==> src/rtl/serial_subtractor.sv <==
// Digit-serial subtractor: D = A - B - Bin, DIGIT bits per clock, LSB digit first,
// with valid/ready handshakes on both operand input and result output.
module serial_subtractor #(
    parameter int WIDTH = 16,
    parameter int DIGIT = 4
) (
    input  logic             clk,
    input  logic             rst,
    input  logic             in_valid,
    output logic             in_ready,
    input  logic [WIDTH-1:0] a,
    input  logic [WIDTH-1:0] b,
    input  logic             bin,
    output logic             out_valid,
    input  logic             out_ready,
    output logic [WIDTH-1:0] d,
    output logic             bout,
    output logic             ovf
);

    localparam int N  = WIDTH / DIGIT;
    localparam int CW = (N > 1) ? $clog2(N) : 1;
    localparam int IW = (WIDTH > 1) ? $clog2(WIDTH) : 1;

    typedef enum logic [1:0] {IDLE, RUN, DONE} state_t;

    state_t           state_q;
    logic [CW-1:0]    cnt_q;
    logic [WIDTH-1:0] a_q;
    logic [WIDTH-1:0] b_q;
    logic             borrow_q;
    logic [WIDTH-1:0] d_q;
    logic             bout_q;
    logic             ovf_q;
    logic             inReady_q;
    logic             outValid_q;

    logic [IW-1:0]    digitBase;
    logic [DIGIT:0]   digitRes_d;

    // One digit of the subtraction; the extra top bit is the borrow out of this digit.
    always_comb begin
        digitBase  = IW'(int'(cnt_q) * DIGIT);
        digitRes_d = {1'b0, a_q[digitBase +: DIGIT]}
                   - {1'b0, b_q[digitBase +: DIGIT]}
                   - {{DIGIT{1'b0}}, borrow_q};
    end

    always_ff @(posedge clk or posedge rst) begin
        if (rst) begin
            state_q    <= IDLE;
            cnt_q      <= '0;
            a_q        <= '0;
            b_q        <= '0;
            borrow_q   <= 1'b0;
            d_q        <= '0;
            bout_q     <= 1'b0;
            ovf_q      <= 1'b0;
            inReady_q  <= 1'b1;
            outValid_q <= 1'b0;
        end else begin
            case (state_q)
                IDLE: begin
                    if (in_valid) begin
                        a_q       <= a;
                        b_q       <= b;
                        borrow_q  <= bin;
                        cnt_q     <= '0;
                        d_q       <= '0;
                        bout_q    <= 1'b0;
                        ovf_q     <= 1'b0;
                        inReady_q <= 1'b0;
                        state_q   <= RUN;
                    end
                end
                RUN: begin
                    d_q[digitBase +: DIGIT] <= digitRes_d[DIGIT-1:0];
                    borrow_q                <= digitRes_d[DIGIT];
                    if (cnt_q == CW'(N - 1)) begin
                        // Differing operand signs with a result sign unlike A is the
                        // same condition as borrow-into-MSB XOR borrow-out-of-MSB.
                        bout_q     <= digitRes_d[DIGIT];
                        ovf_q      <= (a_q[WIDTH-1] ^ b_q[WIDTH-1])
                                    & (a_q[WIDTH-1] ^ digitRes_d[DIGIT-1]);
                        outValid_q <= 1'b1;
                        state_q    <= DONE;
                    end else begin
                        cnt_q <= cnt_q + 1'b1;
                    end
                end
                DONE: begin
                    if (out_ready) begin
                        outValid_q <= 1'b0;
                        inReady_q  <= 1'b1;
                        state_q    <= IDLE;
                    end
                end
                default: begin
                    state_q    <= IDLE;
                    inReady_q  <= 1'b1;
                    outValid_q <= 1'b0;
                end
            endcase
        end
    end

    assign in_ready  = inReady_q;
    assign out_valid = outValid_q;
    assign d         = d_q;
    assign bout      = bout_q;
    assign ovf       = ovf_q;

endmodule

==> config.mk <==
export PLATFORM = ihp-sg13g2
export DESIGN_NAME = serial_subtractor
export DESIGN_NICKNAME = d
export VERILOG_FILES = /design/src/rtl/serial_subtractor.sv
export SDC_FILE = /design/constraint.sdc
export NUM_CORES = 1
export LEC_CHECK = 0
export BUFFER_PORTS_ARGS = -buffer_cell sg13g2_buf_4
export CAP_MARGIN = 20
export CORE_AREA = 17 17 142 145
export DETAILED_ROUTE_END_ITERATION = 8
export DIE_AREA = 0 0 159 162
export SYNTH_ARGS = -nofsm -noshare
export SYNTH_HDL_FRONTEND = slang
export SYNTH_SLANG_ARGS = --single-unit
==> constraint.sdc <==
create_clock -name clk -period 1.4 [get_ports clk]
set_input_delay 0.21 -clock clk [delete_from_list [all_inputs] [get_ports clk]]
set_output_delay 0.21 -clock clk [all_outputs]
set_load 0.01 [all_outputs]
======== Word level (Yosys, flattened, before mapping) ========
Index checks and enable logic that the tools add are counted.
W data, S select, Z words.
word-level totals
  register bits after elaboration ......... 57
  input port bits ......................... 37
  output and inout bits ................... 20
  logic and storage cells ................. 61
cells by class
  add/subtract/negate cells ............... 4
  eq/ne operators ......................... 7
  shift operators ......................... 4
  mux-type cells .......................... 22
  bitwise logic cells ..................... 5
  reductions and logical operators ........ 9
operators with widths
  operator                  number
  $pmux W16 S2              1
  $shiftx A16 B5 Y4         2
  $bwmux W16                1
  $mux W16                  1
  $shift A4 B6 Y16 const A  1
  $shiftx A4 B6 Y16         1
  $reduce_and A3 Y1         5
  $mux W2                   5
  $ne A2 B2 Y1 const B      4
  $mux W1                   7
  $neg A4 Y6                1
  $pmux W1 S2               3
  $pmux W1 S3               2
  $pmux W2 S3               1
  $sub A4 B4 Y5             1
  $sub A5 B1 Y5             1
  $eq A2 B2 Y1 const B      2
  $pmux W2 S2               1
  $reduce_and A2 Y1         2
  $add A2 B1 Y2 const B     1
  $eq A2 B1 Y1 const B      1
  $logic_not A2 Y1          1
  $not A1 Y1                2
  $reduce_bool A2 Y1        1
  2 further kinds           3

======== Longest topological paths before layout ========
  depth after elaboration ................. 7
  gate-level depth with buffers ........... 8
  depth with buffers taken out ............ 7

======== Least setup slack after synthesis ========
Ideal clock, no wire load.
  kind .................................... register to register
  start ................................... reg cnt_q[0]
  end ..................................... reg d_q[11], in the netlist d[11]
  setup time .............................. 0.133 ns
  arrival time ............................ 1.161 ns
  data required time ...................... 1.267 ns
  setup slack ............................. 0.106 ns
  stages on the path, launching flop included .. 9
  path buffers ............................ 1
  clock period less this slack ............ 1.294 ns
  cells stage by stage .................... dfrbpq_1 -> buf_16 -> mux4_1 -> nor2b_2 -> a21oi_2 -> o21ai_1 -> a21oi_2 -> xnor2_1 -> o21ai_1
on the way
  word-level cells in the longest chain between the ends .. 6
  elaborated cells between the ends (all ways) .. 9
  classes of those cells .................. 3 x add/sub; 4 x shift; 2 x mux
RTL lines
  element                                      RTL line  RTL
  from (decl)                                  28        logic [CW-1:0] cnt_q;
  from (signal assigned)                       88        cnt_q <= cnt_q + 1'b1;
  $shiftx A16 B5 Y4, on equally long branches  44, 45
  $sub A4 B4 Y5                                45        - {1'b0, b_q[digitBase +: DIGIT]}
  $sub A5 B1 Y5                                46        - {{DIGIT{1'b0}}, borrow_q};
  $shiftx A4 B6 Y16                            77        d_q[digitBase +: DIGIT] <= digitRes_d[DIGIT-1:0];
  $bwmux W16 (*)                               77
  $pmux W16 S2 (*)                             62        case (state_q)
  to (signal, indexed assignment)              77
  to (decl)                                    32        logic [WIDTH-1:0] d_q;
Every way passes the cells marked *; elsewhere a longest branch is shown, timed or not.
A chain may end at the register's enable or synchronous reset.

======== Worst setup path after layout ========
  start ................................... reg cnt_q[0]
  end ..................................... reg ovf_q, in the netlist ovf
on the way
  word-level cells in the longest chain between the ends .. 7
  elaborated cells between the ends (all ways) .. 11
  classes of those cells .................. 2 x add/sub; 2 x eq/ne; 2 x shift; 2 x mux; 2 x bitwise; 1 x reduce/logical
RTL lines
  element                                      RTL line  RTL
  $shiftx A16 B5 Y4, on equally long branches  44, 45
  $sub A4 B4 Y5                                45
  $sub A5 B1 Y5                                46
  $xor A1 B1 Y1                                84        & (a_q[WIDTH-1] ^ digitRes_d[DIGIT-1]);
  $and A1 B1 Y1                                84
  $mux W1                                      79        if (cnt_q == CW'(N - 1)) begin
  $pmux W1 S2                                  62
  to (signal assigned)                         83        ovf_q <= (a_q[WIDTH-1] ^ b_q[WIDTH-1])
  to (decl)                                    34        logic ovf_q;
Parallel ways exist; a longest one is shown, timed or not. The select of a mux whose other input is x is not followed.

==> impl_metrics.json <==
{
  "cp-start-kind": "register",
  "initial_core_util_pct": 30.5,
  "finalHoldViolCount": 0,
  "die_w_um": 159,
  "hp-start": "b[15]",
  "routedWlPerCell_um": 27.4,
  "grt_usage_pct": 4.88,
  "port_buffers": 56,
  "core_region_area_sq_um": 15500,
  "crit_buf_inv": 4,
  "firstDrtPassIters": 4,
  "num_rows": 33,
  "drc_errors": 0,
  "grt_pass1_wl_mm": 13.4,
  "drt_iter0_drc": 112,
  "crit_family": "simple AND/OR/NAND/NOR gates",
  "yosys.area.top_type_share_pct": 59.0,
  "synth_area_leaders": "dfrbpq_1 59%, mux2_1 12%, mux4_1 6.4%, o21ai_1 4.4%, nand3_1 2.5%",
  "io_pins": 57,
  "metal3_length_mm": 4.24,
  "yosysWarnings": 1,
  "crit_slowest_cell": "mux4_1",
  "place.gp.congestion": 0.524,
  "wl_mm": 8.66,
  "yosys.cell_types.count": 27,
  "cp.required_ns": 1.61,
  "syn_inst": 211,
  "die_h_um": 162,
  "clkSlewWorstSetupHoldPaths_ns": 0.03,
  "path_class": "register to register",
  "fmax_ghz": 0.731,
  "place_inst": 289,
  "first_global_vias": 2036,
  "violations": "max-fanout violations",
  "cts_tree": "built",
  "cts_inserted_buffers": 17,
  "power_density_nw_per_um2": 1250,
  "fin_cells": 316,
  "power_mw": 7.72,
  "routed-wl-metal4_um": 66,
  "drv_slew": 0,
  "yosysSeqAreaShare_pct": 59.0,
  "postRouteAntennaNets": 0,
  "overflow": 0,
  "cap_violations": 0,
  "post_synth.cell_area_avg_sq_um": 22.4,
  "synthFlopType": "dfrbpq_1",
  "viasPerCell": 5.93,
  "synth_top_area_cell": "dfrbpq_1",
  "finClkSkew_ns": 0.00582,
  "nWellTaps": 0,
  "wl_metal2_mm": 4.35,
  "drive_gt1_share_pct": 27.8,
  "clk_path_buf_depth": 2,
  "final.min_clock_period_ns": 1.37,
  "syn_area_sq_um": 4730,
  "period_share_pct": 97.7,
  "worst_pin_slew_ns": 0.228,
  "setup_viol": 0,
  "synth_common_cells": "57 x dfrbpq_1, 32 x mux2_1, 23 x o21ai_1",
  "final_util_pct": 39.8,
  "antennaDiodeCount": 0,
  "cts-htree-levels": 4,
  "yosysMostFrequentCell": "dfrbpq_1",
  "hold_path_class": "input pin to register",
  "finalInstanceArea_sq_um": 6170,
  "ir_drop_v": 0.0196,
  "fin_nets": 348,
  "crit_path_end_kind": "register",
  "setup-tns-final_ns": 0,
  "ys_ff_latch": 57,
  "antenna_found_initial": 0,
  "rsz0062_at_grt": "true",
  "root_buffer": "buf_4",
  "post-place-ws_ns": 0.00903,
  "dieArea_sq_um": 25800,
  "cpMostUsedCell": "buf_1",
  "startpoint": "cnt_q[0]$_DFFE_PP0P_",
  "whs_ns": 0.0677,
  "leakagePower_nw": 628,
  "clock-sinks": 57,
  "syn2layout_area_growth_pct": 30.4,
  "crit_fanout": 4,
  "relSlewSlack_pct": 90.9,
  "fin_ws_ns": 0.0322,
  "insertion_delay_ns": 0.33,
  "hpwl_mm": 6.88,
  "vias": 1873,
  "drv_fanout": 1,
  "grt_start_max_net_pins": 17,
  "cp_cell_sequence": "buf_8, buf_1, mux4_1, nand2b_1, inv_1, o21ai_1, buf_1, a21o_1, or4_1, nand3_1",
  "dpl-instance-area_sq_um": 5720,
  "synthesis.nets": 248,
  "r2r_start": "cnt_q[0]$_DFFE_PP0P_",
  "cpPeakStageDelay_ns": 0.23,
  "status": "complete, but fails checks",
  "cp_data_arrival_time_ns": 1.58
}
[flip-flops by register name, summed over array words and instances, names as in the netlist]
name	flops
in_ready	1
d	16
out_valid	1
cnt_q	2
bout	1
state_q	2
a_q	16
ovf	1
b_q	16
borrow_q	1
[power by group]
group          internal [mW]  switching, mW
Sequential              3.28          0.298
Combinational           1.49           1.30
Clock                  0.874          0.480
Total                   5.65           2.07
[path summary, 6_finish.rpt]
kind / slack, ns / endpoint / cells past startpoint
min reg2reg: 0.29 / d[13]$_DFFE_PP0P_ / 2
min: 0.07 / b_q[15]$_DFFE_PP0P_ / 2
min in group asynchronous: 0.13 / a_q[3]$_DFFE_PP0P_ / 2
max in group asynchronous: 0.86 / d[8]$_DFFE_PP0P_ / 4
max: 0.03 / ovf$_DFFE_PP0P_ / 10
max reg2reg: 0.03 / ovf$_DFFE_PP0P_ / 10
[metal layers]
layer   vias to the layer above  share of wire, %  track usage [%]
Metal4                        0              0.76                0
Metal3                       16                49             8.40
Metal2                      855                50             11.5
Metal1                     1002                 -                -
Metal5                        -                 0                0
[kinds of logic (layout without fill, tap and decap cells)]
kind of cell	Yosys count	in the layout	share of synthesized area [%]
compound gates	34	34	7.24
xor+xnor	4	4	1.23
buf+inv	22	127	3.80
flops	57	57	59.0
mux	40	40	18.7
simple gates	54	54	10.0
[placed cells by master, fill, tap and decap left out]
cell type  count
buf_4         59
dfrbpq_1      56
mux2_1        32
buf_1         25
o21ai_1       23
inv_1         19
buf_8         18
nand3_1       13
nand2_1       13
nor2_1         9
mux4_1         8
nand2b_1       7
buf_2          5
xnor2_1        4
nor2b_1        3
a22oi_1        3
or2_1          2
a21o_1         2
a21oi_2        2
a221oi_1       2
a21oi_1        2
nor3_1         1
nor2b_2        1
nand2b_2       1
and3_1         1
or4_1          1
nand4_1        1
nand3b_1       1
inv_2          1
dfrbpq_2       1
[cell type report]
type / instances / area, sq um
multi-input combinational: 132 / 1760
fill: 947 / 9340
timing repair buffer: 90 / 1120
inverter: 13 / 72.6
clock buffer: 17 / 392
sequential: 57 / 2790
clock inverter: 7 / 38.1
[repair_timing]
action                     CTS  global route
hold buffers                 0             0
pin swaps                    0            14
setup buffers                0             3
setup endpoints to repair    1            11
gates resized for setup      1             2
Note: power is estimated with default switching activity, not from simulation.
